Note: the PDK is modified. The flow below ran on ASAP7 with modified .lib files, in which the cells' delays, pin capacitances and power were randomly rescaled. The results are therefore not those of the original ASAP7. The other PDK files (.lef, .gds, wire RC) are unchanged.

<file path="src/rtl/pipe_hazard_if.sv">
// Pipeline-side bundle of the hazard controller: hazard inputs from ID/EX/MEM
// and the enable/flush/vector controls back to the pipeline registers.
interface pipe_hazard_if #(
    parameter int CNT_W = 16
);
    logic [1:0]       id_rs_a;
    logic [1:0]       id_rs_b;
    logic             id_rs_a_used;
    logic             id_rs_b_used;
    logic             ex_mem_read;
    logic [1:0]       ex_rd;
    logic             ex_branch_taken;
    logic             mem_access;
    logic             mem_ready;
    logic             irq;

    logic             pc_en;
    logic             if_id_en;
    logic             pipe_en;
    logic             if_id_flush;
    logic             id_ex_flush;
    logic             ex_mem_flush;
    logic             mem_wb_flush;
    logic             irq_ack;
    logic             vec_sel;
    logic [CNT_W-1:0] stall_cnt;
    logic             mem_err;

    // master = the controller, slave = the pipeline it steers
    modport master (
        input  id_rs_a, id_rs_b, id_rs_a_used, id_rs_b_used, ex_mem_read, ex_rd,
               ex_branch_taken, mem_access, mem_ready, irq,
        output pc_en, if_id_en, pipe_en, if_id_flush, id_ex_flush, ex_mem_flush,
               mem_wb_flush, irq_ack, vec_sel, stall_cnt, mem_err
    );

    modport slave (
        output id_rs_a, id_rs_b, id_rs_a_used, id_rs_b_used, ex_mem_read, ex_rd,
               ex_branch_taken, mem_access, mem_ready, irq,
        input  pc_en, if_id_en, pipe_en, if_id_flush, id_ex_flush, ex_mem_flush,
               mem_wb_flush, irq_ack, vec_sel, stall_cnt, mem_err
    );
endinterface

</file>
<file path="src/rtl/pipe_hazard_ctrl.sv">
// Hazard/sequencing controller for the 5-stage core: load-use, branch flush,
// memory freeze with timeout, and interrupt drain/vector (built with HAZ_IRQ_EN).
module pipe_hazard_ctrl #(
    parameter int WAIT_MAX     = 15,
    parameter int DRAIN_CYCLES = 3,
    parameter int CNT_W        = 16
) (
    input  logic          clk,
    input  logic          rst,
    pipe_hazard_if.master bus
);
    if (WAIT_MAX < 1 || WAIT_MAX > 255 || DRAIN_CYCLES < 1 || DRAIN_CYCLES > 7) begin : g_bad_param
        $error("pipe_hazard_ctrl: WAIT_MAX or DRAIN_CYCLES out of range");
    end

`ifdef HAZ_IRQ_EN
    typedef enum logic [1:0] {RUN = 2'd0, MEM_WAIT = 2'd1, IRQ_DRAIN = 2'd2, IRQ_VEC = 2'd3} state_t;
`else
    typedef enum logic [1:0] {RUN = 2'd0, MEM_WAIT = 2'd1} state_t;
`endif

    state_t           state, state_nx;
    logic [7:0]       wait_cnt, wait_cnt_nx;
    logic [CNT_W-1:0] stall_q;
    logic             err_q;
    logic             err_set;
    logic             frz;
    logic             mem_stall;
    logic             load_use;

`ifdef HAZ_IRQ_EN
    logic [2:0]       drain_cnt, drain_cnt_nx;
`else
    logic             unused_irq;
    assign unused_irq = bus.irq;
`endif

    assign mem_stall = bus.mem_access & ~bus.mem_ready;
    assign load_use  = bus.ex_mem_read &
                       ((bus.id_rs_a_used && bus.id_rs_a == bus.ex_rd) ||
                        (bus.id_rs_b_used && bus.id_rs_b == bus.ex_rd));

    always_comb begin
        state_nx         = state;
        wait_cnt_nx      = wait_cnt;
        err_set          = 1'b0;
        frz              = 1'b0;
`ifdef HAZ_IRQ_EN
        drain_cnt_nx     = drain_cnt;
`endif
        bus.pc_en        = 1'b1;
        bus.if_id_en     = 1'b1;
        bus.pipe_en      = 1'b1;
        bus.if_id_flush  = 1'b0;
        bus.id_ex_flush  = 1'b0;
        bus.ex_mem_flush = 1'b0;
        bus.mem_wb_flush = 1'b0;
        bus.irq_ack      = 1'b0;
        bus.vec_sel      = 1'b0;
        if (rst) begin
            // whole pipe held empty while in reset
            bus.pc_en        = 1'b0;
            bus.if_id_en     = 1'b0;
            bus.pipe_en      = 1'b0;
            bus.if_id_flush  = 1'b1;
            bus.id_ex_flush  = 1'b1;
            bus.ex_mem_flush = 1'b1;
            bus.mem_wb_flush = 1'b1;
        end else begin
            case (state)
                RUN: begin
                    if (mem_stall) begin
                        frz         = 1'b1;
                        state_nx    = MEM_WAIT;
                        wait_cnt_nx = '0;
                    end else if (bus.ex_branch_taken) begin
                        bus.if_id_flush = 1'b1;
                        bus.id_ex_flush = 1'b1;
                    end else if (load_use) begin
                        bus.pc_en       = 1'b0;
                        bus.if_id_en    = 1'b0;
                        bus.id_ex_flush = 1'b1;
                    end
`ifdef HAZ_IRQ_EN
                    else if (bus.irq) begin
                        bus.pc_en       = 1'b0;
                        bus.if_id_flush = 1'b1;
                        drain_cnt_nx    = 3'(DRAIN_CYCLES - 1);
                        state_nx        = IRQ_DRAIN;
                    end
`endif
                end
                MEM_WAIT: begin
                    if (bus.mem_ready) begin
                        state_nx    = RUN;
                        wait_cnt_nx = '0;
                    end else if (wait_cnt == 8'(WAIT_MAX - 1)) begin
                        // give up on the access and let the pipe move again
                        err_set     = 1'b1;
                        state_nx    = RUN;
                        wait_cnt_nx = '0;
                    end else begin
                        frz         = 1'b1;
                        wait_cnt_nx = wait_cnt + 8'd1;
                    end
                end
`ifdef HAZ_IRQ_EN
                IRQ_DRAIN: begin
                    bus.pc_en       = 1'b0;
                    bus.if_id_flush = 1'b1;
                    if (mem_stall) begin
                        frz = 1'b1;
                    end else begin
                        // taken branch while draining retargets the return address
                        if (bus.ex_branch_taken) begin
                            bus.id_ex_flush = 1'b1;
                            bus.pc_en       = 1'b1;
                        end
                        if (drain_cnt == 3'd0) state_nx = IRQ_VEC;
                        else drain_cnt_nx = drain_cnt - 3'd1;
                    end
                end
                IRQ_VEC: begin
                    if (mem_stall) begin
                        frz = 1'b1;
                    end else begin
                        bus.irq_ack     = 1'b1;
                        bus.vec_sel     = 1'b1;
                        bus.if_id_flush = 1'b1;
                        state_nx        = RUN;
                    end
                end
`endif
                default: state_nx = RUN;
            endcase
            if (frz) begin
                bus.pc_en        = 1'b0;
                bus.if_id_en     = 1'b0;
                bus.pipe_en      = 1'b0;
                bus.mem_wb_flush = 1'b1;
            end
        end
    end

    always_ff @(posedge clk or posedge rst) begin
        if (rst) begin
            state    <= RUN;
            wait_cnt <= '0;
            stall_q  <= '0;
            err_q    <= 1'b0;
`ifdef HAZ_IRQ_EN
            drain_cnt <= '0;
`endif
        end else begin
            state    <= state_nx;
            wait_cnt <= wait_cnt_nx;
`ifdef HAZ_IRQ_EN
            drain_cnt <= drain_cnt_nx;
`endif
            if (!bus.pc_en && stall_q != '1) stall_q <= stall_q + 1'b1;
            if (err_set) err_q <= 1'b1;
        end
    end

    assign bus.stall_cnt = stall_q;
    assign bus.mem_err   = err_q;

endmodule

</file>
<file path="src/flat_wrapper.sv">
// flat-port wrapper written by rule: the top's interface ports become plain ports
module pipe_hazard_ctrl_flat 
#(
    parameter int WAIT_MAX     = 15,
    parameter int DRAIN_CYCLES = 3,
    parameter int CNT_W        = 16
)
  (clk, rst, bus_id_rs_a, bus_id_rs_b, bus_id_rs_a_used, bus_id_rs_b_used, bus_ex_mem_read, bus_ex_rd, bus_ex_branch_taken, bus_mem_access, bus_mem_ready, bus_irq, bus_pc_en, bus_if_id_en, bus_pipe_en, bus_if_id_flush, bus_id_ex_flush, bus_ex_mem_flush, bus_mem_wb_flush, bus_irq_ack, bus_vec_sel, bus_stall_cnt, bus_mem_err);
  pipe_hazard_if #(.CNT_W(CNT_W)) bus_i ();
  input  logic clk;
  input  logic rst;
  input wire logic [$bits(bus_i.id_rs_a)-1:0] bus_id_rs_a;
  input wire logic [$bits(bus_i.id_rs_b)-1:0] bus_id_rs_b;
  input wire logic [$bits(bus_i.id_rs_a_used)-1:0] bus_id_rs_a_used;
  input wire logic [$bits(bus_i.id_rs_b_used)-1:0] bus_id_rs_b_used;
  input wire logic [$bits(bus_i.ex_mem_read)-1:0] bus_ex_mem_read;
  input wire logic [$bits(bus_i.ex_rd)-1:0] bus_ex_rd;
  input wire logic [$bits(bus_i.ex_branch_taken)-1:0] bus_ex_branch_taken;
  input wire logic [$bits(bus_i.mem_access)-1:0] bus_mem_access;
  input wire logic [$bits(bus_i.mem_ready)-1:0] bus_mem_ready;
  input wire logic [$bits(bus_i.irq)-1:0] bus_irq;
  output wire logic [$bits(bus_i.pc_en)-1:0] bus_pc_en;
  output wire logic [$bits(bus_i.if_id_en)-1:0] bus_if_id_en;
  output wire logic [$bits(bus_i.pipe_en)-1:0] bus_pipe_en;
  output wire logic [$bits(bus_i.if_id_flush)-1:0] bus_if_id_flush;
  output wire logic [$bits(bus_i.id_ex_flush)-1:0] bus_id_ex_flush;
  output wire logic [$bits(bus_i.ex_mem_flush)-1:0] bus_ex_mem_flush;
  output wire logic [$bits(bus_i.mem_wb_flush)-1:0] bus_mem_wb_flush;
  output wire logic [$bits(bus_i.irq_ack)-1:0] bus_irq_ack;
  output wire logic [$bits(bus_i.vec_sel)-1:0] bus_vec_sel;
  output wire logic [$bits(bus_i.stall_cnt)-1:0] bus_stall_cnt;
  output wire logic [$bits(bus_i.mem_err)-1:0] bus_mem_err;
  assign bus_i.id_rs_a = bus_id_rs_a;
  assign bus_i.id_rs_b = bus_id_rs_b;
  assign bus_i.id_rs_a_used = bus_id_rs_a_used;
  assign bus_i.id_rs_b_used = bus_id_rs_b_used;
  assign bus_i.ex_mem_read = bus_ex_mem_read;
  assign bus_i.ex_rd = bus_ex_rd;
  assign bus_i.ex_branch_taken = bus_ex_branch_taken;
  assign bus_i.mem_access = bus_mem_access;
  assign bus_i.mem_ready = bus_mem_ready;
  assign bus_i.irq = bus_irq;
  assign bus_pc_en = bus_i.pc_en;
  assign bus_if_id_en = bus_i.if_id_en;
  assign bus_pipe_en = bus_i.pipe_en;
  assign bus_if_id_flush = bus_i.if_id_flush;
  assign bus_id_ex_flush = bus_i.id_ex_flush;
  assign bus_ex_mem_flush = bus_i.ex_mem_flush;
  assign bus_mem_wb_flush = bus_i.mem_wb_flush;
  assign bus_irq_ack = bus_i.irq_ack;
  assign bus_vec_sel = bus_i.vec_sel;
  assign bus_stall_cnt = bus_i.stall_cnt;
  assign bus_mem_err = bus_i.mem_err;
  pipe_hazard_ctrl #(.WAIT_MAX(WAIT_MAX), .DRAIN_CYCLES(DRAIN_CYCLES), .CNT_W(CNT_W)) u_core (.clk(clk), .rst(rst), .bus(bus_i));
endmodule
</file>
<file path="config.mk">
export PLATFORM = asap7
export DESIGN_NAME = pipe_hazard_ctrl_flat
export DESIGN_NICKNAME = d
export VERILOG_FILES = /design/src/rtl/pipe_hazard_if.sv /design/src/rtl/pipe_hazard_ctrl.sv /design/src/flat_wrapper.sv
export SDC_FILE = /design/constraint.sdc
export NUM_CORES = 1
export LEC_CHECK = 0
export BC_NLDM_LIB_FILES = /design/modified/asap7sc7p5t_AO_RVT_FF_nldm_211120.lib /design/modified/asap7sc7p5t_INVBUF_RVT_FF_nldm_220122.lib /design/modified/asap7sc7p5t_OA_RVT_FF_nldm_211120.lib /design/modified/asap7sc7p5t_SIMPLE_RVT_FF_nldm_211120.lib /design/modified/asap7sc7p5t_SEQ_RVT_FF_nldm_220123.lib
export BUFFER_PORTS_ARGS = -buffer_cell BUFx4_ASAP7_75t_R
export CAP_MARGIN = 20
export CORE_UTILIZATION = 40
export CORNER = BC
export CTS_CLUSTER_SIZE = 24
export DETAILED_ROUTE_END_ITERATION = 6
export HOLD_SLACK_MARGIN = 5.0
export SYNTH_ARGS = -nofsm -noshare
export SYNTH_HDL_FRONTEND = slang
export SYNTH_SLANG_ARGS = --single-unit
</file>
<file path="constraint.sdc">
# times in ps, capacitances in fF
create_clock -name clk -period 360 [get_ports clk]
set_clock_uncertainty 5 [all_clocks]
set_input_delay 36 -clock clk [delete_from_list [all_inputs] [get_ports clk]]
set_output_delay 36 -clock clk [all_outputs]
set_load 1 [all_outputs]
</file>
<file path="asap7_excerpts/config.mk">
# Some lines of asap7/config.mk
# The design's config.mk overrides what is set with ?=.
export DONT_USE_CELLS          = *x1p*_ASAP7* *xp*_ASAP7*
export DONT_USE_CELLS          += SDF* ICG*
export IO_PLACER_H             ?= M4
export IO_PLACER_V             ?= M5
export PLACE_DENSITY ?= 0.60
export MIN_ROUTING_LAYER       ?= M2
export MIN_CLK_ROUTING_LAYER   ?= M4
export MAX_ROUTING_LAYER       ?= M7
</file>
<file path="asap7_excerpts/tech.lef">
# Some lines of asap7/lef/asap7_tech_1x_201209.lef
LAYER M2
  TYPE ROUTING ;
  DIRECTION HORIZONTAL ;
  WIDTH 0.018 ;
  PITCH 0.045 0.036 ;
END M2
LAYER M3
  TYPE ROUTING ;
  DIRECTION VERTICAL ;
  PITCH 0.036 ;
  WIDTH 0.018 ;
END M3
LAYER M4
  TYPE ROUTING ;
  DIRECTION HORIZONTAL ;
  PITCH 0.048 ;
  WIDTH 0.024 ;
END M4
LAYER M5
  TYPE ROUTING ;
  DIRECTION VERTICAL ;
  PITCH 0.048 ;
  WIDTH 0.024 ;
END M5
LAYER M6
  TYPE ROUTING ;
  DIRECTION HORIZONTAL ;
  PITCH 0.064 ;
  WIDTH 0.032 ;
END M6
LAYER M7
  TYPE ROUTING ;
  DIRECTION VERTICAL ;
  PITCH 0.064 ;
  WIDTH 0.032 ;
  TYPE ROUTING ;
  DIRECTION VERTICAL ;
END M7
# Some lines of asap7/lef/asap7sc7p5t_28_R_1x_220121a.lef
SITE asap7sc7p5t
  CLASS CORE ;
  SIZE 0.054 BY 0.270 ;
END asap7sc7p5t
</file>
<file path="asap7_excerpts/setRC.tcl">
# Some lines of asap7/setRC.tcl
# kohm/um and fF/um, for estimates until the routed wires are extracted.
set_layer_rc -layer M2 -resistance 4.62311E-02 -capacitance 1.84542E-01
set_layer_rc -layer M3 -resistance 3.63251E-02 -capacitance 1.53955E-01
set_layer_rc -layer M4 -resistance 2.03083E-02 -capacitance 1.89434E-01
set_layer_rc -layer M5 -resistance 1.93005E-02 -capacitance 1.71593E-01
set_layer_rc -layer M6 -resistance 1.18619E-02 -capacitance 1.76146E-01
set_layer_rc -layer M7 -resistance 1.25311E-02 -capacitance 1.47030E-01
set_wire_rc -signal -resistance 3.23151E-02 -capacitance 1.73323E-01
set_wire_rc -clock -resistance 5.13971E-02 -capacitance 1.44549E-01
</file>
<file path="asap7_excerpts/modified/cells.lib">
/* Modified .lib (not the original ASAP7 values) */
/* Excerpt of the modified library that the flow read. Cells: for some kinds of gate, the type with
   the most total area after synthesis of the first run. It also covers part of the worst setup path
   after synthesis of the first run. Some of that path's arcs have their delay table, with only the
   index points near the path's slews and loads. Where several tables fit an arc's edges, the
   slowest sets its delay; tables that set no delay on this path are left out. The other tables are
   samples, cut to their first index points. Units and nominal conditions, the same in each file,
   are given once. Other cells, attributes and tables are omitted. */
/* /design/modified/asap7sc7p5t_AO_RVT_FF_nldm_211120.lib (modified) */
library (asap7sc7p5t_AO_RVT_FF_nldm_211120) {
  delay_model : table_lookup;
  capacitive_load_unit (1,ff);
  leakage_power_unit : "1pW";
  time_unit : "1ps";
  voltage_unit : "1V";
  input_threshold_pct_fall : 50;
  input_threshold_pct_rise : 50;
  nom_voltage : 0.77;
  output_threshold_pct_fall : 50;
  output_threshold_pct_rise : 50;
  slew_lower_threshold_pct_fall : 10;
  slew_lower_threshold_pct_rise : 10;
  slew_upper_threshold_pct_fall : 90;
  slew_upper_threshold_pct_rise : 90;
  lu_table_template (delay_template_7x7_x1) {
    variable_1 : input_net_transition;
    variable_2 : total_output_net_capacitance;
  }
  cell (AO21x1_ASAP7_75t_R) {
    area : 0.08748;
    leakage_power () {
      value : 35.2665;
    }
    pin (Y) {
      direction : output;
      function : "(A1 * A2) + (B)";
      timing () {
        related_pin : "A1";
        timing_sense : positive_unate;
        timing_type : combinational;
        cell_rise (delay_template_7x7_x1) {
          index_1 ("5, 10");
          index_2 ("0.72, 1.44, 2.88");
          values ( \
            "8.36774, 9.91141, 12.6764", \
            "8.96356, 10.5097, 13.271" \
          );
        }
      }
    }
    pin (A1) {
      direction : input;
      capacitance : 0.731609;
      rise_capacitance : 0.731609;
      fall_capacitance : 0.721684;
    }
    pin (A2) {
      direction : input;
      capacitance : 0.748324;
      rise_capacitance : 0.748324;
      fall_capacitance : 0.748121;
    }
    pin (B) {
      direction : input;
      capacitance : 0.748666;
      rise_capacitance : 0.739645;
      fall_capacitance : 0.748666;
    }
  }
}
/* /design/modified/asap7sc7p5t_INVBUF_RVT_FF_nldm_220122.lib (modified) */
library (asap7sc7p5t_INVBUF_RVT_FF_nldm_211120) {
  lu_table_template (delay_template_7x7_x1) {
    variable_1 : input_net_transition;
    variable_2 : total_output_net_capacitance;
  }
  cell (BUFx2_ASAP7_75t_R) {
    area : 0.0729;
    leakage_power () {
      value : 62.6246;
    }
    pin (Y) {
      direction : output;
      function : "A";
      timing () {
        related_pin : "A";
        timing_sense : positive_unate;
        timing_type : combinational;
        cell_rise (delay_template_7x7_x1) {
          index_1 ("5, 10, 20");
          index_2 ("1.44, 2.88");
          values ( \
            "13.603, 16.0545", \
            "15.2375, 17.6828", \
            "18.1342, 20.5642" \
          );
        }
      }
    }
    pin (A) {
      direction : input;
      capacitance : 0.69245;
      rise_capacitance : 0.69245;
      fall_capacitance : 0.692047;
    }
  }
  cell (INVx1_ASAP7_75t_R) {
    area : 0.04374;
    leakage_power () {
      value : 16.6343;
    }
    pin (Y) {
      direction : output;
      function : "!A";
      timing () {
        related_pin : "A";
        timing_sense : negative_unate;
        timing_type : combinational;
        cell_rise (delay_template_7x7_x1) {
          index_1 ("20, 40, 80");
          index_2 ("5.76, 11.52, 23.04, 46.08");
          values ( \
            "25.3354, 41.4215, 73.5659, 138.091", \
            "32.7512, 49.0923, 81.3653, 145.531", \
            "44.0875, 63.872, 96.2588, 160.378" \
          );
        }
      }
    }
    pin (A) {
      direction : input;
      capacitance : 0.786273;
      rise_capacitance : 0.78623;
      fall_capacitance : 0.786273;
    }
  }
}
/* /design/modified/asap7sc7p5t_OA_RVT_FF_nldm_211120.lib (modified) */
library (asap7sc7p5t_OA_RVT_FF_nldm_211120) {
  lu_table_template (delay_template_7x7_x1) {
    variable_1 : input_net_transition;
    variable_2 : total_output_net_capacitance;
  }
  power_lut_template (power_template_7x7_x1) {
    variable_1 : input_transition_time;
    variable_2 : total_output_net_capacitance;
  }
  cell (OA211x2_ASAP7_75t_R) {
    area : 0.11664;
    leakage_power () {
      value : 86.7973;
    }
    pin (Y) {
      direction : output;
      function : "(A1 * B * C) + (A2 * B * C)";
      internal_power () {
        related_pin : "C";
        when : "(!A1 * A2 * B)";
        rise_power (power_template_7x7_x1) {
          index_1 ("5, 10");
          index_2 ("1.44, 2.88");
          values ( \
            "0.128192, 0.131543", \
            "0.127003, 0.130241" \
          );
        }
      }
    }
    pin (A1) {
      direction : input;
      capacitance : 0.649399;
      rise_capacitance : 0.643967;
      fall_capacitance : 0.649399;
    }
    pin (A2) {
      direction : input;
      capacitance : 0.684503;
      rise_capacitance : 0.68408;
      fall_capacitance : 0.684503;
    }
    pin (B) {
      direction : input;
      capacitance : 0.52442;
      rise_capacitance : 0.52442;
      fall_capacitance : 0.516349;
    }
    pin (C) {
      direction : input;
      capacitance : 0.536713;
      rise_capacitance : 0.536713;
      fall_capacitance : 0.52697;
    }
  }
  cell (OAI21x1_ASAP7_75t_R) {
    area : 0.11664;
    pin (Y) {
      direction : output;
      function : "(!A1 * !A2) + (!B)";
      timing () {
        related_pin : "B";
        timing_sense : negative_unate;
        timing_type : combinational;
        when : "(!A1 * A2)";
        cell_fall (delay_template_7x7_x1) {
          index_1 ("80, 160, 320");
          index_2 ("2.88, 5.76");
          values ( \
            "18.7038, 26.0321", \
            "23.8355, 33.4734", \
            "30.1616, 42.64" \
          );
        }
      }
    }
    pin (A1) {
      direction : input;
      capacitance : 1.48705;
      rise_capacitance : 1.48705;
      fall_capacitance : 1.4699;
    }
    pin (A2) {
      direction : input;
      capacitance : 1.2947;
      rise_capacitance : 1.29313;
      fall_capacitance : 1.2947;
    }
    pin (B) {
      direction : input;
      capacitance : 1.65467;
      rise_capacitance : 1.65392;
      fall_capacitance : 1.65467;
    }
  }
}
/* /design/modified/asap7sc7p5t_SIMPLE_RVT_FF_nldm_211120.lib (modified) */
library (asap7sc7p5t_SIMPLE_RVT_FF_nldm_250407) {
  lu_table_template (delay_template_7x7) {
    variable_1 : input_net_transition;
    variable_2 : total_output_net_capacitance;
  }
  power_lut_template (power_template_7x7) {
    variable_1 : input_transition_time;
    variable_2 : total_output_net_capacitance;
  }
  cell (AND2x2_ASAP7_75t_R) {
    area : 0.08748;
    cell_leakage_power : 42.0392;
    leakage_power () {
      value : 42.0392;
    }
    pin (Y) {
      direction : output;
      function : "(A * B)";
      timing () {
        related_pin : "B";
        timing_sense : positive_unate;
        timing_type : combinational;
        cell_rise (delay_template_7x7) {
          index_1 ("40, 80, 160");
          index_2 ("1.44, 2.88");
          values ( \
            "17.094, 19.0573", \
            "20.626, 22.6252", \
            "24.8461, 27.0136" \
          );
        }
      }
    }
    pin (A) {
      direction : input;
      capacitance : 0.808704;
      rise_capacitance : 0.808704;
      fall_capacitance : 0.792557;
    }
    pin (B) {
      direction : input;
      capacitance : 0.825126;
      rise_capacitance : 0.823879;
      fall_capacitance : 0.825126;
    }
  }
  cell (NAND2x1_ASAP7_75t_R) {
    area : 0.08748;
    cell_leakage_power : 32.13;
    leakage_power () {
      value : 32.13;
    }
    pin (Y) {
      direction : output;
      function : "(!A) + (!B)";
      timing () {
        related_pin : "A";
        timing_sense : negative_unate;
        timing_type : combinational;
        cell_rise (delay_template_7x7) {
          index_1 ("5, 10");
          index_2 ("0.72, 1.44");
          values ( \
            "8.91818, 11.2208", \
            "10.8031, 13.1194" \
          );
        }
      }
    }
    pin (A) {
      direction : input;
      capacitance : 1.59689;
      rise_capacitance : 1.59689;
      fall_capacitance : 1.54706;
    }
    pin (B) {
      direction : input;
      capacitance : 1.59921;
      rise_capacitance : 1.59683;
      fall_capacitance : 1.59921;
    }
  }
  cell (NOR2x1_ASAP7_75t_R) {
    area : 0.08748;
    cell_leakage_power : 19.7253;
    leakage_power () {
      value : 19.7253;
    }
    pin (Y) {
      direction : output;
      function : "(!A * !B)";
      timing () {
        related_pin : "A";
        timing_sense : negative_unate;
        timing_type : combinational;
        cell_rise (delay_template_7x7) {
          index_1 ("5, 10, 20");
          index_2 ("0.72, 1.44, 2.88");
          values ( \
            "5.83477, 7.45926, 10.6366", \
            "6.88282, 8.55916, 11.7524", \
            "8.23304, 10.2317, 13.7799" \
          );
        }
      }
    }
    pin (A) {
      direction : input;
      capacitance : 1.22017;
      rise_capacitance : 1.17908;
      fall_capacitance : 1.22017;
    }
    pin (B) {
      direction : input;
      capacitance : 1.23669;
      rise_capacitance : 1.23669;
      fall_capacitance : 1.2345;
    }
  }
  cell (OR3x1_ASAP7_75t_R) {
    area : 0.08748;
    cell_leakage_power : 43.684;
    leakage_power () {
      value : 43.684;
    }
    pin (Y) {
      direction : output;
      function : "(A) + (B) + (C)";
      timing () {
        related_pin : "A";
        timing_sense : positive_unate;
        timing_type : combinational;
        cell_rise (delay_template_7x7) {
          index_1 ("5, 10, 20");
          index_2 ("0.72, 1.44, 2.88");
          values ( \
            "7.48915, 9.04958, 11.9743", \
            "8.54415, 10.1066, 13.037", \
            "9.9852, 11.5701, 14.5406" \
          );
        }
      }
      internal_power () {
        related_pin : "C";
        rise_power (power_template_7x7) {
          index_1 ("5, 10, 20");
          index_2 ("0.72, 1.44, 2.88");
          values ( \
            "0.235683, 0.243395, 0.249726", \
            "0.229815, 0.235948, 0.243212", \
            "0.224312, 0.229796, 0.236555" \
          );
        }
      }
    }
    pin (A) {
      direction : input;
      capacitance : 0.875951;
      rise_capacitance : 0.875951;
      fall_capacitance : 0.874306;
    }
    pin (B) {
      direction : input;
      capacitance : 0.821671;
      rise_capacitance : 0.805956;
      fall_capacitance : 0.821671;
    }
    pin (C) {
      direction : input;
      capacitance : 0.865999;
      rise_capacitance : 0.848438;
      fall_capacitance : 0.865999;
    }
  }
  cell (TIEHIx1_ASAP7_75t_R) {
    area : 0.04374;
    cell_leakage_power : 0.544853;
    leakage_power () {
      value : 0.544853;
    }
    pin (H) {
      direction : output;
      function : "1";
    }
  }
  cell (XOR2x2_ASAP7_75t_R) {
    area : 0.16038;
    cell_leakage_power : 89.9004;
    leakage_power () {
      value : 89.9004;
    }
    pin (Y) {
      direction : output;
      function : "(A * !B) + (!A * B)";
      timing () {
        related_pin : "A";
        timing_sense : non_unate;
        timing_type : combinational;
        cell_rise (delay_template_7x7) {
          index_1 ("5, 10");
          index_2 ("1.44, 2.88");
          values ( \
            "21.8279, 24.2709", \
            "23.2145, 25.6613" \
          );
        }
      }
    }
    pin (A) {
      direction : input;
      capacitance : 1.41407;
      rise_capacitance : 1.30458;
      fall_capacitance : 1.41407;
    }
    pin (B) {
      direction : input;
      capacitance : 1.53607;
      rise_capacitance : 1.53607;
      fall_capacitance : 1.52678;
    }
  }
}
/* /design/modified/asap7sc7p5t_SEQ_RVT_FF_nldm_220123.lib (modified) */
library (asap7sc7p5t_SEQ_RVT_FF_nldm_220123) {
  lu_table_template (delay_template_7x7) {
    variable_1 : input_net_transition;
    variable_2 : total_output_net_capacitance;
  }
  power_lut_template (passive_power_template_7x1) {
    variable_1 : input_transition_time;
  }
  cell (DFFASRHQNx1_ASAP7_75t_R) {
    area : 0.37908;
    leakage_power () {
      value : 133.47;
    }
    pin (QN) {
      direction : output;
      function : "IQN";
      timing () {
        related_pin : "CLK";
        timing_sense : non_unate;
        timing_type : rising_edge;
        cell_rise (delay_template_7x7) {
          index_1 ("5, 10, 20");
          index_2 ("0.72, 1.44, 2.88");
          values ( \
            "22.5358, 24.6902, 28.2463", \
            "23.46, 25.6206, 29.1784", \
            "25.1117, 27.2726, 30.8301" \
          );
        }
      }
    }
    pin (CLK) {
      direction : input;
      capacitance : 0.623908;
      rise_capacitance : 0.623908;
      fall_capacitance : 0.623668;
      internal_power () {
        when : "(!D * !RESETN * !SETN * !QN)";
        rise_power (passive_power_template_7x1) {
          index_1 ("5, 10");
          values ( \
            "0.28767, 0.283508" \
          );
        }
      }
    }
    pin (D) {
      direction : input;
      capacitance : 0.773052;
      rise_capacitance : 0.773052;
      fall_capacitance : 0.769434;
    }
    pin (RESETN) {
      direction : input;
      capacitance : 0.995607;
      rise_capacitance : 0.995607;
      fall_capacitance : 0.992376;
    }
    pin (SETN) {
      direction : input;
      capacitance : 1.44393;
      rise_capacitance : 1.44102;
      fall_capacitance : 1.44393;
    }
    ff (IQN,IQNN) {
      clear : "!SETN";
      clocked_on : "CLK";
      next_state : "!D";
      preset : "!RESETN";
    }
  }
}
</file>
# results with the modified .lib
# After elaboration in Yosys (flattened, before gate mapping)
# Cells that the tools add are included.
# op_classes
add_sub_neg	2
n_eq_ne	7
n_mux	37
bitwise_logic	4
n_reduce_logical	9
# op_table
cell	count
two-way mux 1 bit	28
two-way mux 8 bit	3
adder 16 x 1 -> 16 bit, second input constant	1
inequality test 16 bit, second input constant	1
case mux 8 bit (2 select lines)	1
adder 8 x 1 -> 8 bit, second input constant	1
== test 8 x 4 -> 1 bit, second input constant	1
two-way mux 2 bit	3
AND reduction 3 bit	2
== test 2 bit	2
case mux 2 bit (2 select lines)	1
logical AND 1 bit	3
inequality test 3 x 2 -> 1 bit, second input constant	1
AND 1 bit	2
== test 2 x 1 -> 1 bit, second input constant	1
zero test 2 bit	1
inequality test 2 x 1 -> 1 bit, second input constant	1
inverter 1 bit	2
case mux 1 bit (2 select lines)	1
nonzero test 2 bit	1
zero test 1 bit	1
logical OR 1 bit	1
# totals
reg_bits	27
output_inout_bits	26
wordCells	63

# Logic depth before layout (Yosys ltp)
# Gate-level depths: netlist of the first run.
# depth
ltp_word	12
depth_mapped	7
mapped_depth_nobuf	6

# Least setup slack after synthesis of the first run
# No wires, ideal clock.
# synth_path
kind	input to output
startpoint	input port rst
endpoint	output port bus_pc_en
arrival_time_ps	246.0
path_slack_ps	73.0
cell_stages	6
cell_sequence	BUFx2 -> INVx1 -> OAI21x1 -> INVx1 -> AND2x2 -> BUFx2
# synth_via
elab_chain_len	1
# synth_lines
element	line	text
start, declared	flat_wrapper.sv:11	input logic rst;
two-way mux 1 bit	n/a	
end, declared	flat_wrapper.sv:22	output wire logic [$bits(bus_i.pc_en)-1:0] bus_pc_en;
# No other way between the ends.

# Worst setup path in the final report of the first run
# layout_path
startpoint	register u_core.wait_cnt[5]
endpoint	output port bus_pc_en
# layout_via
elab_chain_len	7
# layout_lines
element	line	text
start, declared	pipe_hazard_ctrl.sv:23	logic [7:0] wait_cnt, wait_cnt_nx;
start signal, assigned	pipe_hazard_ctrl.sv:156	wait_cnt <= wait_cnt_nx;
== test 8 x 4 -> 1 bit	pipe_hazard_ctrl.sv:97	end else if (wait_cnt == 8'(WAIT_MAX - 1)) begin
two-way mux 1 bit	pipe_hazard_ctrl.sv:97	
two-way mux 1 bit	pipe_hazard_ctrl.sv:94	if (bus.mem_ready) begin
case mux 1 bit (2 select lines)	pipe_hazard_ctrl.sv:70	case (state)
two-way mux 1 bit	pipe_hazard_ctrl.sv:60	if (rst) begin
two-way mux 1 bit	pipe_hazard_ctrl.sv:136	if (frz) begin
two-way mux 1 bit	pipe_hazard_ctrl.sv:60	
# No other way between the ends. The select of a mux whose other input is x is not followed.

# Cells and area after synthesis of the first run, for the excerpt's cell types
# synth_cell_usage
lib_cell	count	total_area_um2
DFFASRHQNx1	26	9.856
OA211x2	11	1.283
OR3x1	14	1.225
INVx1	27	1.181
OAI21x1	9	1.050
XOR2x2	5	0.802
NAND2x1	9	0.787
AO21x1	7	0.612
BUFx2	8	0.583
AND2x2	6	0.525
NOR2x1	5	0.437
TIEHIx1	1	0.044
other types (22)	45	5.628
total	173	24.013

# Cell delays on the worst setup path before layout of the first run
# No wires, ideal clock.
# synth_path_start
kind	input to output
port_arrival_ps	36.0
# synth_arcs
lib_cell	arc	edges	input_transition_ps	load_fF	cell_delay_ps	out_arrival_ps
BUFx2	A to Y	fall to fall	0.0	7.97	21.7	57.7
INVx1	A to Y	fall to rise	23.9	28.85	91.4	149.1
OAI21x1	B to Y	rise to fall	184.2	4.31	29.8	178.9
INVx1	A to Y	fall to rise	40.1	6.13	33.8	212.7
AND2x2	B to Y	rise to rise	46.4	2.43	19.0	231.7
BUFx2	A to Y	rise to rise	9.5	1.00	14.3	246.0
# synth_path_end
arrival_time_ps	246.0
t_required_ps	319.0
path_slack_ps	73.0

# results with the modified .lib
==> results of run 1 <==
==> layout make-up <==
class	count	area, um2
sequential	26	9.856
multi-input combinational	108	12.01
timing repair buffer	38	3.864
inverter	27	1.181
tap	56	1.633
clock inverter	1	0.07290
clock buffer	3	0.2187
fill	332	28.31
tie	28	1.225
==> where the power goes <==
| group | switching (W) | leakage, nW | internal (W) |
|---|---|---|---|
| clock network | 0.0000411 | 0.119 | 0.00000900 |
| logic | 0.0000578 | 8.45 | 0.0000500 |
| registers | 0.0000345 | 2.07 | 0.0000972 |
| total | 0.000133 | 10.6 | 0.000156 |
==> layer usage <==
layer	part of all wire [%]	wire [um]	up-vias	GRT usage [%]
M3	46	202	77	10.74
M4	9.8	43	15	2.784
M6	0	0	0	0
M7	0	0	-	0
M2	42	183	964	12.93
M5	2.1	9	0	1.539
M1	-	-	674	-
==> cells by family after synthesis <==
logic type	share of synthesized area (%)
AOI/OAI and AO/OA	21.19
xor gates and xnor gates	6.193
buffers and inverters	8.561
DFF	41.04
other	0.3643
and+or+nand+nor	22.65
==> path summary, 6_finish.rpt <==
check / cells after the start / from / to / slack, ps
setup / recovery: 6 / u_core.wait_cnt[5] / bus_pc_en / 78
min in group asynchronous: 3 / rst / u_core.wait_cnt[6] / 44
max in group asynchronous: 3 / rst / u_core.bus.stall_cnt[7] / 282
hold reg to reg: 1 / u_core.bus.stall_cnt[15] / u_core.bus.stall_cnt[15] / 21
hold / removal: 3 / rst / u_core.wait_cnt[0] / 14
setup reg to reg: 6 / u_core.wait_cnt[5] / u_core.bus.stall_cnt[11] / 156
==> cells in the final DEF (no fill, tap or decap), types with 2 or more instances in the layout <==
cell type | Yosys | routed
AND2x2 | 6 | 6
AND3x1 | 5 | 5
AND4x1 | 2 | 2
AND5x1 | 2 | 2
AO21x1 | 7 | 7
AOI211x1 | 2 | 2
AOI21x1 | 3 | 3
AOI221x1 | 2 | 2
BUFx2 | 8 | 3
BUFx4 | 0 | 37
DFFASRHQNx1 | 26 | 26
INVx1 | 27 | 27
NAND2x1 | 9 | 9
NOR2x1 | 5 | 5
OA211x2 | 11 | 11
OA21x2 | 5 | 5
OAI21x1 | 9 | 9
OR2x2 | 3 | 3
OR3x1 | 14 | 14
OR3x4 | 2 | 2
OR4x1 | 3 | 3
OR5x1 | 2 | 2
TIEHIx1 | 1 | 26
TIELOx1 | 1 | 2
XNOR2x1 | 3 | 3
XOR2x2 | 5 | 5
==> worst max-delay path, stage by stage (launching register included) <==
cell	delay (ps)
DFFASRHQNx1	38
AND4x1	22
AND5x1	27
OAI21x1	27
INVx1	41
AND2x2	20
BUFx4	19
==> sequential cells by signal, indices dropped and copies added, names as in the netlist <==
name / count
u_core.bus.mem_err: 1
u_core.bus.stall_cnt: 16
u_core.wait_cnt: 8
u_core.state: 1
==> per-stage QoR <==
| stage | setup slack [ps] | power, W | util, % | hold slack (ps) | instance area [um2] |
|---|---|---|---|---|---|
| 2_1_floorplan | 72.99 | 0.0002111 | - | 19.22 | 25.15 |
| 3_3_place_gp | 123.3 | 0.0002421 | 51.00 | 20.30 | 29.77 |
| 3_5_place_dp | 123.6 | 0.0002431 | 51.00 | 20.46 | 29.77 |
| 4_1_cts | 76.89 | 0.0002919 | 51.50 | 14.03 | 30.06 |
| 5_1_grt | 68.35 | 0.0003011 | 51.50 | 12.97 | 30.06 |
| 6_report | 78.08 | 0.0002896 | 51.50 | 14.50 | 30.06 |
==> flow_summary.yaml, run 1 <==
sta:
  tightest_slew_ps: 85.81
  rsz0062_at_grt: "no"
  timing.final.setup_violations: 0
  fin_crit_sh_pct: 78.31
  finalHoldViolations: 0
  final.setup.tns_ps: 0
  min_period_ps: 281.9
  drv_slew: 0
  max_slew_margin_pct: 73.18
  clock.fmax_ghz: 3.547
global_route:
  grt_max_degree: 29
  grt_pass1_vias: 1607
  grt_pass1_wl_um: 722
  gr-total-overflow: 0
  track_usage_pct: 5.722
detailed_routing:
  antenna_left: 0
  drt_wl_total_um: 438
  wl_per_cell_um: 1.526
  drcViolationCount: 0
  first_iter_violations: 52
  vias: 1730
  avgViaCountPerCell: 6.028
  drtPass1Iterations: 3
setup_path:
  end_kind: "primary output"
  critical_path_class: "reg -> out"
  crit_required_ps: 319
  cp-start-kind: "flop"
  arrival_ps: 241
  path_max_fanout: 15
floorplan:
  die_y_um: 9.748
  coreArea_um2: 58.38
  initial_core_util_pct: 41.13
  row_count: 28
  io_pins: 41
  die_width_um: 9.748
  fp.dieArea_um2: 95.02
clock_network:
  clkTransAtPathRegs_ps: 42
  clockBufferDepth: 2
  clock_sinks: 26
  cts_setup_buffers: 0
  root_buffer: "BUFx2"
  cts.hold.buffers_added: 0
  clk_latency_ps: 44
  cts_tree: "built"
  ctsResizeCount: 0
  cts_made_buffers: 3
  htree_num_levels: 1
placed_design:
  dpl.hpwl_um: 338.9
  dp.cells: 283
  io_buffer_count: 37
  gp_congestion: 0.5197
status:
  status: "completed"
final_layout:
  diodes: 0
  nets: 247
  final_layout_size_suffix_gt1_share_pct: 34.63
  areaGrowthSynthToFinish_pct: 25.20
  fin_cells: 287
synthesis:
  yosysWarnings: 1
  synth_most_common_cell: "INVx1"
  ys.flop_type: "DFFASRHQNx1"
  synthCells: 173
  synth_area_leaders: "DFFASRHQNx1 41%, OA211x2 5.3%, OR3x1 5.1%"
  async_flop_share_pct: 100.0
  synth_area_per_cell_um2: 0.1388
  synth_common_cells: "27 x INVx1, 26 x DFFASRHQNx1, 14 x OR3x1, 11 x OA211x2"
  synth_top_area_cell: "DFFASRHQNx1"
  synth_seq_cells: 26
  ys_seq_area_share_pct: 41.04
  syn_area_um2: 24.01
  synth_cell_types: 34
  synth_top_area_share_pct: 41.04
flow_run:
  maxCapViolCount: 0
power:
  ir_drop_mv: 2.631
  p_per_area_nw_per_um2: 9634
  p_leak_nw: 10.65
worst_hold_path:
  hp-class: "in -> reg"
Note: power is estimated with default switching activity, not from simulation.
==> run 2: changes to the inputs <==
==> constraint.sdc (replaced) <==
# times in ps, capacitances in fF
create_clock -name clk -period 290 [get_ports clk]
set_clock_uncertainty 5 [all_clocks]
set_input_delay 29 -clock clk [delete_from_list [all_inputs] [get_ports clk]]
set_output_delay 29 -clock clk [all_outputs]
set_load 1 [all_outputs]
# results with the modified .lib
==> flow_summary.yaml, run 2 (synthesis results as in run 1) <==
status:
  status: "completed"
placed_design:
  dpl.hpwl_um: 339.9
  gp_congestion: 0.5134
  io_buffer_count: 37
setup_path:
  crit_required_ps: 256
  reg2reg_slack_ps: 85
  critical_path_class: "reg -> out"
  cp-startpoint: "u_core.wait_cnt[5]"
  path_max_fanout: 15
  arrival_ps: 241
  end_kind: "primary output"
  ff2ff_path_depth: 6
  cp-start-kind: "flop"
  endpoint: "bus_if_id_en"
  r2r_start: "u_core.wait_cnt[5]"
  worstReg2RegEnd: "u_core.bus.stall_cnt[11]"
clock_network:
  clkTransAtPathRegs_ps: 42
  cts_setup_buffers: 0
  clk_latency_ps: 44
  htree_num_levels: 1
  cts_made_buffers: 3
  clockBufferDepth: 2
  cts_tree: "built"
  ctsResizeCount: 0
  clock_sinks: 26
  cts.hold.buffers_added: 0
  root_buffer: "BUFx2"
final_layout:
  nets: 247
  final_cell_mix: "37 x BUFx4, 27 x INVx1, 26 x DFFASRHQNx1, 26 x TIEHIx1, 14 x OR3x1"
  n_fill_cell: 346
  final_layout_size_suffix_gt1_share_pct: 34.63
  final_util_pct: 51.50
  layout_commonest_cell: "BUFx4"
  diodes: 0
  largest_reg_flops: 16
  areaGrowthSynthToFinish_pct: 25.20
global_route:
  gr-total-overflow: 0
  track_usage_pct: 5.827
  grt_pass1_vias: 1641
  grt_max_degree: 29
  grt_pass1_wl_um: 731
sta:
  tightest_slew_ps: 85.64
  timing.final.setup_violations: 0
  finalHoldViolations: 0
  clock.fmax_ghz: 3.634
  min_period_ps: 275.2
  drv_slew: 0
  fin_crit_sh_pct: 94.89
  max_slew_margin_pct: 73.24
  final.setup.tns_ps: 0
  rsz0062_at_grt: "no"
floorplan:
  initial_core_util_pct: 41.13
  row_count: 28
  coreArea_um2: 58.38
  fp.dieArea_um2: 95.02
  die_y_um: 9.748
  die_width_um: 9.748
  io_pins: 41
power:
  p_switching_w: 0.0001643
  ir_drop_mv: 3.122
  pwr-share-clk_pct: 17.0
  p_per_area_nw_per_um2: 11910
  p_sw_share_pct: 45.88
  p_leak_nw: 10.65
  p_seq_share_pct: 45.7
  p_comb_share_pct: 37.3
  internal-power_w: 0.0001938
worst_hold_path:
  hp-class: "in -> reg"
detailed_routing:
  wl_per_cell_um: 1.516
  drt_wl_total_um: 435
  m3WireLength_um: 200
  drcViolationCount: 0
  m2_length_um: 180
  first_iter_violations: 42
  vias: 1728
  drtPass1Iterations: 4
  dr_wl_m4_um: 41
  avgViaCountPerCell: 6.021
  antenna_left: 0
  highest_layer: "M5"
flow_run:
  maxCapViolCount: 0
## run 2: routing by layer
layer	GRT usage, %	up-vias
M7	0	-
M6	0	0
M5	1.803	0
M4	2.784	18
M3	11.07	88
M2	12.86	949
M1	-	673
## run 2: how the worst min path moves through the flow
stage / from / to / slack, ps / cells past startpoint
after floorplan: u_core.bus.stall_cnt[15] / u_core.bus.stall_cnt[15] / 19 / 1
after global placement: u_core.bus.stall_cnt[15] / u_core.bus.stall_cnt[15] / 20 / 1
after global routing: rst / u_core.wait_cnt[0] / 5 / 3
after detailed placement: u_core.bus.stall_cnt[15] / u_core.bus.stall_cnt[15] / 21 / 1
after CTS: rst / u_core.wait_cnt[0] / 7 / 3
final: rst / u_core.wait_cnt[0] / 7 / 3
## run 2: cell type report
type | instances | area [um2] | share of cell area (%)
Inverter | 27 | 1.181 | 3.928
Sequential cell | 26 | 9.856 | 32.78
Multi-Input combinational cell | 108 | 12.01 | 39.96
Timing Repair Buffer | 38 | 3.864 | 12.85
Tap cell | 56 | 1.633 | 5.432
Clock buffer | 3 | 0.2187 | 0.7274
Tie cell | 28 | 1.225 | 4.074
Clock inverter | 1 | 0.07290 | 0.2425
## run 2: critical path, cell delays in order, from the launching register on
cell	delay [ps]
DFFASRHQNx1	37
AND4x1	22
AND5x1	27
OAI21x1	27
INVx1	42
AND2x2	20
BUFx4	19
## run 2: through the flow
step / worst slack (ps) / power (W) / hold WS, ps / std cells / area [um2]
after global placement: 64.55 / 0.0003005 / 20.31 / 283 / 29.77
final: 14.83 / 0.0003581 / 7.159 / 287 / 30.06
after CTS: 13.50 / 0.0003612 / 6.706 / 287 / 30.06
after global routing: 2.306 / 0.0003743 / 5.374 / 287 / 30.06
after floorplan: 16.99 / 0.0002621 / 19.22 / 199 / 25.15
after detailed placement: 64.46 / 0.0003015 / 20.59 / 283 / 29.77
## run 2: power by group through the flow
stage / combinational, W / clock [W] / sequential [W]
3_3_place_gp: 0.000134 / 0 / 0.000166
2_1_floorplan: 0.000105 / 0 / 0.000157
6_report: 0.000134 / 0.0000608 / 0.000164
5_1_grt: 0.000142 / 0.0000662 / 0.000166
4_1_cts: 0.000135 / 0.0000625 / 0.000164
3_5_place_dp: 0.000135 / 0 / 0.000167
==> run 3: changes to the inputs <==
--- a/config.mk
+++ b/config.mk
@@ -8,11 +8,12 @@
 export BC_NLDM_LIB_FILES = /design/modified/asap7sc7p5t_AO_RVT_FF_nldm_211120.lib /design/modified/asap7sc7p5t_INVBUF_RVT_FF_nldm_220122.lib /design/modified/asap7sc7p5t_OA_RVT_FF_nldm_211120.lib /design/modified/asap7sc7p5t_SIMPLE_RVT_FF_nldm_211120.lib /design/modified/asap7sc7p5t_SEQ_RVT_FF_nldm_220123.lib
 export BUFFER_PORTS_ARGS = -buffer_cell BUFx4_ASAP7_75t_R
 export CAP_MARGIN = 20
-export CORE_UTILIZATION = 40
+export CORE_UTILIZATION = 55
 export CORNER = BC
 export CTS_CLUSTER_SIZE = 24
 export DETAILED_ROUTE_END_ITERATION = 6
 export HOLD_SLACK_MARGIN = 5.0
+export PLACE_DENSITY = 0.81
 export SYNTH_ARGS = -nofsm -noshare
 export SYNTH_HDL_FRONTEND = slang
 export SYNTH_SLANG_ARGS = --single-unit
# results with the modified .lib
==> flow_summary.yaml, run 3 (synthesis results as in run 1) <==
status:
  status: "completed"
final_layout:
  final_layout_size_suffix_gt1_share_pct: 34.63
  diodes: 0
  areaGrowthSynthToFinish_pct: 24.23
  largest_reg_flops: 16
  final_cell_mix: "37 x BUFx4, 27 x INVx1, 26 x DFFASRHQNx1, 26 x TIEHIx1, 14 x OR3x1"
  layout_commonest_cell: "BUFx4"
  n_fill_cell: 216
  final_util_pct: 70.45
  final_cell_area_um2: 29.83
  nets: 247
sta:
  fin_ws_ps: 14.33
  drv_slew: 0
  tightest_slew_ps: 84.87
  rsz0062_at_grt: "no"
  finalHoldViolations: 0
  max_slew_margin_pct: 73.48
  clock.fmax_ghz: 3.628
  min_period_ps: 275.7
  timing.final.setup_violations: 0
  fin_crit_sh_pct: 95.06
  final.setup.tns_ps: 0
global_route:
  gr-total-overflow: 0
  grt_pass1_vias: 1710
  grt_max_degree: 29
  track_usage_pct: 7.360
  grt_pass1_wl_um: 727
floorplan:
  coreArea_um2: 42.34
  die_width_um: 8.607
  initial_core_util_pct: 56.71
  fp.dieArea_um2: 74.08
  die_y_um: 8.607
  row_count: 24
  io_pins: 41
power:
  p_per_area_nw_per_um2: 12070
  p_leak_nw: 10.65
  ir_drop_mv: 2.685
clock_network:
  clockBufferDepth: 2
  cts_made_buffers: 3
  cts_tree: "built"
  htree_num_levels: 1
  cts_setup_buffers: 0
  clock_sinks: 26
  clk_latency_ps: 43
  cts.hold.buffers_added: 0
  root_buffer: "BUFx2"
  ctsResizeCount: 0
  clkTransAtPathRegs_ps: 41
worst_hold_path:
  min_to: "u_core.wait_cnt[0]"
  hp-class: "in -> reg"
  holdPathStages: 3
  hold_start: "rst"
placed_design:
  dpl.hpwl_um: 345.6
  gp_congestion: 0.4960
  io_buffer_count: 37
  placed_area_um2: 29.54
  pre_cts_ws_ps: 66.26
flow_run:
  maxCapViolCount: 0
setup_path:
  path_max_fanout: 15
  reg2reg_slack_ps: 83
  ff2ff_path_depth: 6
  crit_required_ps: 256
  end_kind: "primary output"
  cp-start-kind: "flop"
  r2r_start: "u_core.wait_cnt[4]"
  critical_path_class: "reg -> out"
  arrival_ps: 242
  worstReg2RegEnd: "u_core.bus.stall_cnt[11]"
detailed_routing:
  avgViaCountPerCell: 6.394
  vias: 1784
  antenna_left: 0
  wl_per_cell_um: 1.556
  drcViolationCount: 0
  drtPass1Iterations: 3
  drt_wl_total_um: 434
  first_iter_violations: 36
==> run 3: how the worst max path moves through the flow <==
| stage | depth (start not counted) | start | end | slack, ps |
|---|---|---|---|---|
| after CTS | 6 | u_core.wait_cnt[5] | bus_pc_en | 17 |
| final | 6 | u_core.wait_cnt[4] | bus_pc_en | 14 |
| after floorplan | 6 | rst | bus_pc_en | 17 |
| after global placement | 6 | u_core.wait_cnt[4] | bus_pc_en | 68 |
| after global routing | 6 | u_core.wait_cnt[4] | bus_pc_en | 8 |
| after detailed placement | 6 | u_core.wait_cnt[4] | bus_pc_en | 66 |
==> run 3: report_power, final <==
part	switching, W	internal [W]
Combinational	0.0000739	0.0000620
Sequential	0.0000429	0.000121
Clock	0.0000495	0.0000111
Total	0.000166	0.000194
==> run 3: critical path: stages (launching register included) <==
cell and delay (ps):
DFFASRHQNx1 38, AND4x1 22, AND5x1 27, OAI21x1 28, INVx1 41, AND2x2 20
BUFx4 19
==> run 3: metal layers <==
layer  wire length, um  vias to the layer above  global-route usage, %
M7                   0                        -                      0
M6                   0                        0                      0
M5                  27                        0                  3.333
M4                  34                       32                  1.755
M3                 234                      114                  16.33
M2                 137                      964                  14.07
M1                   -                      674                      -
==> run 3: cell type report <==
cell class | instances | area [um2] | share of cell area [%]
clock buffers | 3 | 0.2187 | 0.7331
clock inverters | 1 | 0.07290 | 0.2444
well taps | 48 | 1.400 | 4.692
tie cells | 28 | 1.225 | 4.106
repair buffers | 38 | 3.864 | 12.95
flip-flops and latches | 26 | 9.856 | 33.04
inverters | 27 | 1.181 | 3.959
multi-input cells | 108 | 12.01 | 40.27
==> run 3: metrics by stage <==
stage          power [W]  cells  hold WS (ps)
2_1_floorplan  0.0002621    199         19.22
3_3_place_gp   0.0002988    275         20.48
3_5_place_dp   0.0003017    275         21.06
4_1_cts        0.0003612    279         7.913
5_1_grt        0.0003723    279         8.144
6_report       0.0003601    279         8.289
